## src/rtl/imm_encoder.sv

```systemverilog
// imm_encoder: two-stage valid/ready pipeline that inserts a signed immediate
// into a RISC-V style instruction word in I, S, B or J format.
// Optional feature: define IMM_RANGE_CHECK_EN to enable immediate range
// checking (out_err flag and saturating err_count). Without it out_err and
// err_count stay 0; datapath and latency are identical.
module imm_encoder (
  input  logic        clk,
  input  logic        rst,
  input  logic        in_valid,
  output logic        in_ready,
  input  logic [31:0] in_instr,
  input  logic [31:0] in_imm,
  input  logic [1:0]  in_immsrc,
  output logic        out_valid,
  input  logic        out_ready,
  output logic [31:0] out_instr,
  output logic        out_err,
  output logic [7:0]  err_count
);

  typedef enum logic [1:0] {
    FMT_I = 2'b00,
    FMT_S = 2'b01,
    FMT_B = 2'b10,
    FMT_J = 2'b11
  } fmt_t;

  logic        s1_valid;
  logic [31:0] s1_instr;
  logic [31:0] s1_imm;
  fmt_t        s1_fmt;

  logic        s2_en;
  logic        s1_en;
  logic        accept;
  logic [31:0] asm_word;
  logic        asm_err;

  // Output stage (out_valid doubles as the S2 valid bit) loads when empty or draining
  assign s2_en    = !out_valid || out_ready;
  assign s1_en    = !s1_valid || s2_en;
  assign in_ready = s1_en && !rst;
  assign accept   = in_valid && in_ready;

  // Assemble the word: start from the base instruction, overwrite the immediate field
  always_comb begin
    asm_word = s1_instr;
    case (s1_fmt)
      FMT_I: asm_word[31:20] = s1_imm[11:0];
      FMT_S: begin
        asm_word[31:25] = s1_imm[11:5];
        asm_word[11:7]  = s1_imm[4:0];
      end
      FMT_B: begin
        asm_word[31]    = s1_imm[12];
        asm_word[30:25] = s1_imm[10:5];
        asm_word[11:8]  = s1_imm[4:1];
        asm_word[7]     = s1_imm[11];
      end
      FMT_J: begin
        asm_word[31]    = s1_imm[20];
        asm_word[30:21] = s1_imm[10:1];
        asm_word[20]    = s1_imm[11];
        asm_word[19:12] = s1_imm[19:12];
      end
      default: asm_word = s1_instr;
    endcase
  end

`ifdef IMM_RANGE_CHECK_EN
  // In range when all bits above the field's sign bit replicate it; B/J also need an even value
  always_comb begin
    asm_err = 1'b0;
    case (s1_fmt)
      FMT_I, FMT_S: asm_err = !((&s1_imm[31:11]) || !(|s1_imm[31:11]));
      FMT_B:        asm_err = !((&s1_imm[31:12]) || !(|s1_imm[31:12])) || s1_imm[0];
      FMT_J:        asm_err = !((&s1_imm[31:20]) || !(|s1_imm[31:20])) || s1_imm[0];
      default:      asm_err = 1'b0;
    endcase
  end

  // Saturating count of erroneous items actually handed downstream
  always_ff @(posedge clk) begin
    if (rst)
      err_count <= '0;
    else if (out_valid && out_ready && out_err && (err_count != '1))
      err_count <= err_count + 8'd1;
  end
`else
  logic unused_imm_hi;
  assign unused_imm_hi = ^{s1_imm[31:21], s1_imm[0]};
  assign asm_err       = 1'b0;
  assign err_count     = '0;
`endif

  // Input stage: capture an accepted item, or go empty when its item moves on
  always_ff @(posedge clk) begin
    if (rst) begin
      s1_valid <= 1'b0;
      s1_instr <= '0;
      s1_imm   <= '0;
      s1_fmt   <= FMT_I;
    end else if (s1_en) begin
      s1_valid <= accept;
      if (accept) begin
        s1_instr <= in_instr;
        s1_imm   <= in_imm;
        s1_fmt   <= fmt_t'(in_immsrc);
      end
    end
  end

  // Output stage: register assembled word and flag; held while stalled
  always_ff @(posedge clk) begin
    if (rst) begin
      out_valid <= 1'b0;
      out_instr <= '0;
      out_err   <= 1'b0;
    end else if (s2_en) begin
      out_valid <= s1_valid;
      if (s1_valid) begin
        out_instr <= asm_word;
        out_err   <= asm_err;
      end
    end
  end

endmodule

```

## config.mk

```make
export PLATFORM = ihp-sg13g2
export DESIGN_NAME = imm_encoder
export DESIGN_NICKNAME = d
export VERILOG_FILES = /design/src/rtl/imm_encoder.sv
export SDC_FILE = /design/constraint.sdc
export NUM_CORES = 1
export LEC_CHECK = 0
export BUFFER_PORTS_ARGS = -buffer_cell sg13g2_buf_2
export CORE_MARGIN = 17
export CORE_UTILIZATION = 50
export CTS_CLUSTER_DIAMETER = 120
export DETAILED_ROUTE_END_ITERATION = 10
export PLACE_DENSITY = 0.78
export SLEW_MARGIN = 15
export SYNTH_ARGS = -nofsm -noshare
export SYNTH_HDL_FRONTEND = slang
export SYNTH_SLANG_ARGS = --single-unit
export TNS_END_PERCENT = 50
```

## constraint.sdc

```tcl
create_clock -name clk -period 1.8 [get_ports clk]
set_input_delay 0.18 -clock clk [delete_from_list [all_inputs] [get_ports clk]]
set_output_delay 0.18 -clock clk [all_outputs]
set_load 0.01 [all_outputs]
```

==> impl_metrics.csv, run 1 <==
group,metric,value,unit
critical_path,path_cells,"nor2b_2 > a21oi_2 > nand2_2 > buf_1 > buf_1 > mux2_1",
clock_tree,cts_sinks,82,
clock_tree,cts_resized,0,
route,drt_iter0_drc,112,
hold_path,min_path_type,"input port to register",
power,power.density,476,nW/um^2
layout,layout-drive-gt1-share,20.0,%
logic_synthesis,ys_seq_elements,82,
floorplanning,ios,113,
logic_synthesis,postSynthCellCount,344,
grt,track_usage,7.15,%
layout,utilization,66.0,%
grt,antenna_found_initial,0,
critical_path,rrSetupSlack,0.42,ns
route,antenna_left,0,
logic_synthesis,synth_cell_types,22,
place,place.detailed.hpwl,9350,um
timing,worst_pin_slew,0.231,ns
timing,fin_crit,1.38,ns
clock_tree,clock_latency,0.33,ns
critical_path,startpoint_type,"register",
floorplanning,initial_core_util,52.1,%
logic_synthesis,synth_top_area_share,58.0,%
clock_tree,clk_pin_slew,0.03,ns
layout,insertedDiodeCount,0,
timing,fin_ws,0.418,ns
place,pre_cts_slack,0.419,ns
timing,slew_viol_final,0,
grt,gr-total-overflow,0,
floorplanning,die_w,152,um
critical_path,worst_path_most_repeated_cell,"buf_1",
timing,drv_fanout,1,
clock_tree,cts-root-buf,"buf_4",
route,avgRoutedWirePerCell,21.3,um
flow_run,maxCapViolCount,0,
layout,final_cell_mix,"buf_2, dfrbpq_1, tiehi, mux2_1, nor2b_1",
logic_synthesis,postSynthAreaPerCell,20.1,um^2
place,portBuffers,85,
critical_path,critPathMaxFanout,8,
critical_path,crit_path_end_kind,"register",
outcome,violations,"max-fanout violations",
grt,grt_max_degree,17,
logic_synthesis,synth_area_leaders,"dfrbpq_1, mux2_1, nor2b_1",
layout,final_common_cell,"buf_2",
route,vias,2636,
floorplanning,coreArea,13300,um^2
route,wl,11700,um
critical_path,slowest_delay,0.26,ns
power,ir_worst_vdd,5.20,mV
floorplanning,dieArea,23000,um^2
place,place_congestion,0.510,
layout,syn_to_final_growth,26.6,%
timing,setup_viol,0,
clock_tree,cts_tree,"done",
logic_synthesis,synth_warnings,1,
route,drc,0,
floorplanning,dieHeight,152,um
critical_path,critical_path.top_delay_family,"buffers and inverters",
critical_path,required,2.01,ns
critical_path,worstPathArrival,1.60,ns
clock_tree,cts_buffers,17,
timing,slew_headroom,90.8,%
grt,first_global_vias,2929,
timing,rsz0062_at_grt,"false",
outcome,status,"finished, violations left",
timing,min_period_over_period,76.8,%
layout,fin_nets,609,
floorplanning,rows,30,
timing,hold_viol,0,
critical_path,path_buf_inv,2,
layout,nFillCells,654,
clock_tree,htreeDepth,4,
timing,clock_skew,0.00302,ns
logic_synthesis,synth_area,6920,um^2
floorplanning,nWellTaps,0,
critical_path,crit_slowest_cell,"buf_1",
route,firstDrtPassIters,4,
clock_tree,clk_path_buf_depth,2,
timing,fmax,0.724,GHz
power,p_leak,330,nW
critical_path,path_class,"register to register",
route,viasPerCell,4.78,
logic_synthesis,synth_top_area_cell,"dfrbpq_1",
clock_tree,holdBufCountCts,0,
logic_synthesis,seq_area_frac_synth,58.0,%
grt,grt_pass1_wl,18600,um
clock_tree,cts_setup_buffers,0,
timing,tns,0,ns
-- state kept, by name, summed over array words and instances, names as in the netlist --
register	cells
s1_fmt	2
s1_imm	21
out_valid	1
s1_instr	25
out_instr	32
s1_valid	1
-- layer usage --
metal	wire length [um]	part of all wire, %	vias up	GRT usage [%]
Metal2	6950	59	1112	19.1
Metal1	-	-	1512	-
Metal3	4670	40	12	10.5
Metal5	0	0	-	0
Metal4	111	0.95	0	0
-- kinds of logic (layout without fill, tap and decap cells) --
logic type	after synthesis	in the layout	share of synthesized area, %
buffers and inverters	33	151	4.33
and+or+nand+nor	127	127	15.1
xor gates and xnor gates	1	1	0.210
DFF	82	82	58.0
muxes	69	69	18.1
other	2	91	0.210
AOI/OAI and AO/OA	30	30	4.01
-- worst paths after layout --
check / from / depth (start not counted) / to
max: out_valid$_SDFFE_PP0P_ / 6 / s1_instr[23]$_SDFFE_PP0P_
min: in_valid / 3 / s1_valid$_SDFFE_PP0P_
max reg2reg: out_valid$_SDFFE_PP0P_ / 6 / s1_instr[23]$_SDFFE_PP0P_
min reg2reg: s1_instr[1]$_SDFFE_PP0P_ / 2 / out_instr[1]$_SDFFE_PP0P_
-- Yosys cell counts --
library cell / count
a21oi_2: 1
buf_2: 4
nand2b_1: 1
inv_1: 2
dfrbpq_1: 82
mux2_1: 69
nor2_2: 1
nor2b_2: 1
nand2_1: 32
buf_8: 3
xnor2_1: 1
nor2_1: 33
tiehi: 1
nand3b_1: 1
a21oi_1: 19
buf_4: 1
o21ai_1: 10
buf_1: 23
nor2b_1: 48
nor3_1: 8
nand2_2: 2
tielo: 1
-- report_power, final --
part	switching, mW	total [mW]	internal, mW
clock network	0.480	1.17	0.693
logic	0.154	0.348	0.194
registers	0.0415	2.65	2.61
-- metrics by stage --
| step | instances | hold WS (ns) | total power, mW | instance area (um^2) |
|---|---|---|---|---|
| after detailed placement | 520 | 0.289 | 3.02 | 8300 |
| after global routing | 551 | 0.0107 | 4.32 | 8760 |
| after global placement | 520 | 0.281 | 3.01 | 8300 |
| final | 551 | 0.0218 | 4.17 | 8760 |
| after floorplan | 433 | 0.271 | 2.91 | 7570 |
| after CTS | 551 | 0.0116 | 4.20 | 8760 |
-- area by class of cell --
| class | count | area [um^2] | area share (%) |
|---|---|---|---|
| clock buffers | 17 | 392 | 4.47 |
| clock inverters | 14 | 76.2 | 0.870 |
| inverters | 2 | 10.9 | 0.124 |
| multi-input cells | 227 | 2590 | 29.6 |
| flip-flops and latches | 82 | 4020 | 45.8 |
| tie cells | 91 | 660 | 7.54 |
| repair buffers | 118 | 1020 | 11.6 |
-- worst reg2reg max path: stages, from the launching register on --
cell	delay, ns
dfrbpq_1	0.20
nor2b_2	0.15
a21oi_2	0.10
nand2_2	0.12
buf_1	0.21
buf_1	0.26
mux2_1	0.21
No activity file was read; power rests on OpenSTA's default activity.
==> inputs of run 2 (changes only) <==
--- a/config.mk
+++ b/config.mk
@@ -7,7 +7,7 @@
 export LEC_CHECK = 0
 export BUFFER_PORTS_ARGS = -buffer_cell sg13g2_buf_2
 export CORE_MARGIN = 17
-export CORE_UTILIZATION = 50
+export CORE_UTILIZATION = 48
 export CTS_CLUSTER_DIAMETER = 120
 export DETAILED_ROUTE_END_ITERATION = 10
 export PLACE_DENSITY = 0.78
==> constraint.sdc (replaced) <==
create_clock -name clk -period 1.15 [get_ports clk]
set_input_delay 0.115 -clock clk [delete_from_list [all_inputs] [get_ports clk]]
set_output_delay 0.115 -clock clk [all_outputs]
set_load 0.01 [all_outputs]
==> impl_metrics.csv, run 2 (synthesized netlist as in run 1, its figures left out) <==
group,metric,value,unit
hold_path,min_path_type,"input port to register",
clock_tree,htreeDepth,4,
clock_tree,cts_setup_buffers,0,
timing,slew_viol_final,0,
floorplanning,ios,113,
route,antenna_left,0,
layout,final_common_cell,"buf_2",
layout,multi_input_area,2590,um^2
timing,fmax,0.951,GHz
grt,first_global_vias,3130,
critical_path,crit_slowest_cell,"dfrbpq_1",
layout,regMostFlops,"out_instr",
place,place.detailed.hpwl,9620,um
layout,nFillCells,663,
grt,antenna_found_initial,0,
grt,gr-total-overflow,0,
power,power.density,689,nW/um^2
critical_path,path_cells,"nor2b_2 > a21oi_2 > nand2_2 > buf_8 > buf_1 > mux2_1",
route,viasPerCell,4.75,
clock_tree,clock_latency,0.33,ns
layout,final_cell_mix,"buf_2, dfrbpq_1, tiehi, mux2_1, dlygate4sd3_1",
grt,track_usage,7.65,%
outcome,status,"finished, violations left",
timing,tns,0,ns
clock_tree,cts_sinks,82,
layout,fin_nets,662,
place,portBuffers,85,
clock_tree,cts_resized,0,
route,drt_iter0_drc,113,
timing,rsz0062_at_grt,"false",
critical_path,slowest_delay,0.21,ns
layout,insertedDiodeCount,0,
floorplanning,dieArea,23700,um^2
timing,clock_skew,0.00371,ns
layout,syn_to_final_growth,39.9,%
power,p_leak,339,nW
timing,slew_headroom,91.2,%
clock_tree,cts_buffers,17,
flow_run,maxCapViolCount,0,
route,firstDrtPassIters,4,
layout,layout-drive-gt1-share,20.0,%
clock_tree,holdBufCountCts,49,
critical_path,startpoint_type,"register",
clock_tree,cts-root-buf,"buf_4",
clock_tree,clk_path_buf_depth,2,
place,place_congestion,0.511,
grt,grt_pass1_wl,20500,um
timing,worst_pin_slew,0.222,ns
floorplanning,initial_core_util,49.4,%
route,drc,0,
route,avgRoutedWirePerCell,21.7,um
floorplanning,dieHeight,154,um
layout,register_area,4020,um^2
critical_path,path_class,"register to register",
floorplanning,die_w,154,um
critical_path,critPathMaxFanout,8,
power,finalPower,6.68,mW
layout,reg_top3,"out_instr x32, s1_instr x25, s1_imm x21",
timing,drv_fanout,1,
route,wl,13100,um
route,vias,2867,
layout,largest_reg_flops,32,
floorplanning,rows,31,
floorplanning,nWellTaps,0,
timing,fin_crit,1.05,ns
floorplanning,coreArea,14000,um^2
grt,grt_max_degree,17,
timing,min_period_over_period,91.5,%
critical_path,required,1.36,ns
power,ir_worst_vdd,6.74,mV
clock_tree,cts_tree,"done",
outcome,violations,"max-fanout violations",
critical_path,worstPathArrival,1.27,ns
critical_path,crit_path_end_kind,"register",
clock_tree,clk_pin_slew,0.04,ns
timing,whs,0.0374,ns
timing,setup_viol,0,
timing,hold_viol,0,
-- run 2: final timing paths --
check / depth (start not counted) / startpoint / slack (ns) / to
hold / removal: 3 / out_ready / 0.04 / out_valid$_SDFFE_PP0P_
hold reg to reg: 2 / s1_instr[6]$_SDFFE_PP0P_ / 0.29 / out_instr[6]$_SDFFE_PP0P_
setup reg to reg: 6 / out_valid$_SDFFE_PP0P_ / 0.1 / s1_instr[17]$_SDFFE_PP0P_
setup / recovery: 6 / out_valid$_SDFFE_PP0P_ / 0.1 / s1_instr[17]$_SDFFE_PP0P_
-- run 2: area by class of cell --
cell class	instances	area share, %
clock buffer	17	4.05
clock inverter	14	0.787
inverter	2	0.112
multi-input combinational	227	26.8
sequential	82	41.5
tie	91	6.82
timing repair buffer	171	20.0
-- run 2: layer usage --
metal	global-route usage, %	vias up	routed length, um
Metal4	0.366	0	292
Metal2	21.2	1216	7940
Metal1	-	1612	-
Metal5	0	-	0
Metal3	10.4	39	4880
-- run 2: through the flow --
| stage | setup WS [ns] | std cells | instance area (um^2) | util, % |
|---|---|---|---|---|
| after detailed placement | 0.128 | 524 | 8410 | 60.1 |
| after global routing | 0.0440 | 604 | 9680 | 69.1 |
| after CTS | 0.108 | 604 | 9680 | 69.1 |
| final | 0.0981 | 604 | 9680 | 69.1 |
| after floorplan | 0.201 | 433 | 7570 | - |
| after global placement | 0.152 | 524 | 8410 | 60.1 |
-- run 2: report_power, final --
group | switching, mW | internal (mW)
sequential | 0.0638 | 4.08
combinational | 0.270 | 0.418
clock | 0.761 | 1.08
total | 1.09 | 5.58
-- run 2: worst max-delay path: cells and delay by family (launching register included) --
| family | cells | cell delay, ns |
|---|---|---|
| compound gates | 1 | 0.09 |
| buf+inv | 2 | 0.22 |
| flops | 1 | 0.21 |
| mux | 1 | 0.19 |
| simple gates | 2 | 0.22 |
==> inputs of run 3 (changes only) <==
--- a/config.mk
+++ b/config.mk
@@ -5,12 +5,13 @@
 export SDC_FILE = /design/constraint.sdc
 export NUM_CORES = 1
 export LEC_CHECK = 0
+export ABC_AREA = 1
 export BUFFER_PORTS_ARGS = -buffer_cell sg13g2_buf_2
 export CORE_MARGIN = 17
-export CORE_UTILIZATION = 48
+export CORE_UTILIZATION = 50
 export CTS_CLUSTER_DIAMETER = 120
 export DETAILED_ROUTE_END_ITERATION = 10
-export PLACE_DENSITY = 0.78
+export PLACE_DENSITY = 0.77
 export SLEW_MARGIN = 15
 export SYNTH_ARGS = -nofsm -noshare
 export SYNTH_HDL_FRONTEND = slang
==> constraint.sdc (replaced) <==
create_clock -name clk -period 1.1 [get_ports clk]
set_input_delay 0.11 -clock clk [delete_from_list [all_inputs] [get_ports clk]]
set_output_delay 0.11 -clock clk [all_outputs]
set_load 0.01 [all_outputs]
==> impl_metrics.csv, run 3 <==
group,metric,value,unit
floorplanning,ios,113,
route,avgRoutedWirePerCell,20.5,um
power,pwr-share-comb,10.0,%
route,antenna_left,0,
layout,layout-drive-gt1-share,16.5,%
layout,syn_to_final_growth,39.3,%
outcome,violations,"max-fanout violations",
critical_path,worstPathArrival,0.99,ns
grt,grtUsagemetal2,24.8,%
logic_synthesis,yosys-top-cells-count,"nand2_1, dfrbpq_1, nor2_1",
logic_synthesis,ys_seq_elements,82,
clock_tree,clock_latency,0.33,ns
critical_path,slowest_delay,0.19,ns
critical_path,required,0.99,ns
route,vias,4078,
layout,nFillCells,703,
timing,rsz0062_at_grt,"true",
power,ir_worst_vdd,26.4,mV
clock_tree,cts_tree,"done",
layout,insertedDiodeCount,0,
logic_synthesis,synth_top_area_share,53.0,%
grt,top_usage_layer,"Metal2",
route,firstDrtPassIters,4,
floorplanning,initial_core_util,51.2,%
flow_run,maxCapViolCount,0,
logic_synthesis,synth_area_leaders,"dfrbpq_1, nand2_1, nand4_1",
power,power.density,659,nW/um^2
power,pwr-share-clk,27.9,%
timing,min_period_over_period,99.7,%
critical_path,path_buf_inv,3,
timing,slew_viol_final,0,
grt,first_global_vias,4192,
hold_path,min_path_type,"input port to register",
floorplanning,rows,32,
timing,fmax,0.912,GHz
power,p_switching,1.21,mW
timing,clock_skew,0.00277,ns
critical_path,worst_path_most_repeated_cell,"buf_2",
layout,final_cell_mix,"nand2_1, buf_2, tiehi, dfrbpq_1, inv_1",
critical_path,startpoint_type,"register",
clock_tree,cts_buffers,17,
power,p_leak,333,nW
floorplanning,dieHeight,157,um
critical_path,path_cells,"nand3_1 > buf_2 > buf_8 > and2_1 > buf_2",
grt,grt_max_degree,17,
power,internal_power,5.74,mW
route,viasPerCell,5.13,
layout,multi_input_area,2860,um^2
clock_tree,cts-root-buf,"buf_4",
timing,worst_pin_slew,0.191,ns
logic_synthesis,ys.flop_type,"dfrbpq_1",
timing,fin_crit,1.10,ns
floorplanning,dieArea,24700,um^2
layout,fin_nets,853,
critical_path,critPathMaxFanout,2,
layout,regMostFlops,"out_instr",
logic_synthesis,seq_area_frac_synth,53.0,%
grt,track_usage,9.26,%
timing,whs,0.0399,ns
logic_synthesis,yosysMostFrequentCell,"nand2_1",
logic_synthesis,synth_area,7580,um^2
clock_tree,cts_sinks,82,
critical_path,crit_slowest_cell,"dfrbpq_2",
place,portBuffers,85,
logic_synthesis,postSynthAreaPerCell,14.7,um^2
grt,grt_util_metal4,0,%
logic_synthesis,postSynthCellCount,517,
clock_tree,clk_pin_slew,0.04,ns
layout,largest_reg_flops,32,
timing,fin_ws,0.00303,ns
place,pre_cts_slack,0.108,ns
route,drc,0,
critical_path,crit_path_end_kind,"output port",
timing,tns,0,ns
power,finalPower,6.95,mW
timing,setup_viol,0,
clock_tree,clk_path_buf_depth,2,
floorplanning,nWellTaps,0,
layout,reg_top3,"out_instr x32, s1_instr x25, s1_imm x21",
outcome,status,"finished, violations left",
place,place.detailed.hpwl,11800,um
logic_synthesis,synth_cell_types,20,
route,drt_iter0_drc,237,
grt,antenna_found_initial,0,
power,switching_share,17.4,%
critical_path,critical_path.top_delay_family,"buffers and inverters",
timing,hold_viol,0,
layout,final_common_cell,"nand2_1",
power,p_seq_share,62.1,%
timing,drv_fanout,1,
grt,gr-total-overflow,0,
grt,grt_pass1_wl,26200,um
floorplanning,coreArea,14800,um^2
timing,slew_headroom,92.4,%
floorplanning,die_w,157,um
layout,register_area,4020,um^2
logic_synthesis,synth_warnings,1,
route,wl,16300,um
logic_synthesis,synth_top_area_cell,"dfrbpq_1",
clock_tree,htreeDepth,4,
grt,gr-usage-metal3,13.5,%
critical_path,path_class,"register to output port",
place,place_congestion,0.520,
## run 3: cell types whose count changed after synthesis, sizes merged
| cell | change |
|---|---|
| nand2b | -1 |
| nor2 | +18 |
| mux2 | -69 |
| a21oi | +4 |
| nand3b | -1 |
| and2 | +1 |
| o21ai | +16 |
| nand4 | +48 |
| nand3 | +16 |
| nor2b | -5 |
| nand2 | +83 |
| inv | +45 |
| buf | +18 |
## run 3: cells by family (layout without fill, tap and decap cells)
| logic type | count (synthesis) | after routing | synth area share, % |
|---|---|---|---|
| and+or+nand+nor | 286 | 286 | 31.4 |
| buffers and inverters | 96 | 285 | 9.20 |
| DFF | 82 | 82 | 53.0 |
| AOI/OAI and AO/OA | 50 | 50 | 5.99 |
| other | 2 | 91 | 0.192 |
| xor gates and xnor gates | 1 | 1 | 0.192 |
## run 3: layout make-up
class / count / area share [%]
Timing Repair Buffer: 207 / 21.7
Multi-Input combinational cell: 337 / 27.1
Sequential cell: 82 / 38.1
Clock inverter: 14 / 0.722
Tie cell: 91 / 6.26
Inverter: 47 / 2.44
Clock buffer: 17 / 3.71
## run 3: power by group through the flow
stage / sequential, mW / clock (mW) / combinational (mW)
2_1_floorplan: 4.35 / 0 / 0.346
3_5_place_dp: 4.36 / 0 / 0.556
3_3_place_gp: 4.35 / 0 / 0.542
5_1_grt: 4.32 / 2.10 / 0.777
4_1_cts: 4.31 / 1.98 / 0.671
6_report: 4.32 / 1.94 / 0.697
## run 3: per-stage QoR
stage | cells | cell area, um^2 | utilization (%)
detailed placement | 706 | 9120 | 61.6
global placement | 706 | 9120 | 61.6
CTS | 793 | 10500 | 70.7
floorplan | 606 | 8220 | -
finish | 795 | 10600 | 71.3
global route | 795 | 10600 | 71.3
## run 3: final timing paths
kind	to	slack, ns	cells after the start	start
setup / recovery	in_ready	0.003	5	out_valid$_SDFFE_PP0P_
hold / removal	s1_imm[11]$_SDFFE_PP0P_	0.04	4	rst
setup reg to reg	s1_imm[17]$_SDFFE_PP0P_	0.03	10	out_valid$_SDFFE_PP0P_
hold reg to reg	out_instr[28]$_SDFFE_PP0P_	0.29	2	out_instr[28]$_SDFFE_PP0P_
## run 3: repair_timing
item | CTS | global route
hold buffers | 49 | 0
pin swaps | 1 | 2
endpoints found under the setup margin | 1 | 57
setup buffers | 7 | 2
resized for setup | 5 | 14
cloned | 0 | 0
hold endpoints to repair | 49 | 0
## run 3: tightest hold or removal path, stage by stage
cell     delay, ns
buf_2         0.10
nor2_1        0.06
nand2_1       0.04
nand2_1       0.04
## run 3: metal layers
metal | share of wire, % | wire, um
Metal3 | 40 | 6560
Metal5 | 0.012 | 2
Metal2 | 55 | 9040
Metal4 | 4.4 | 719
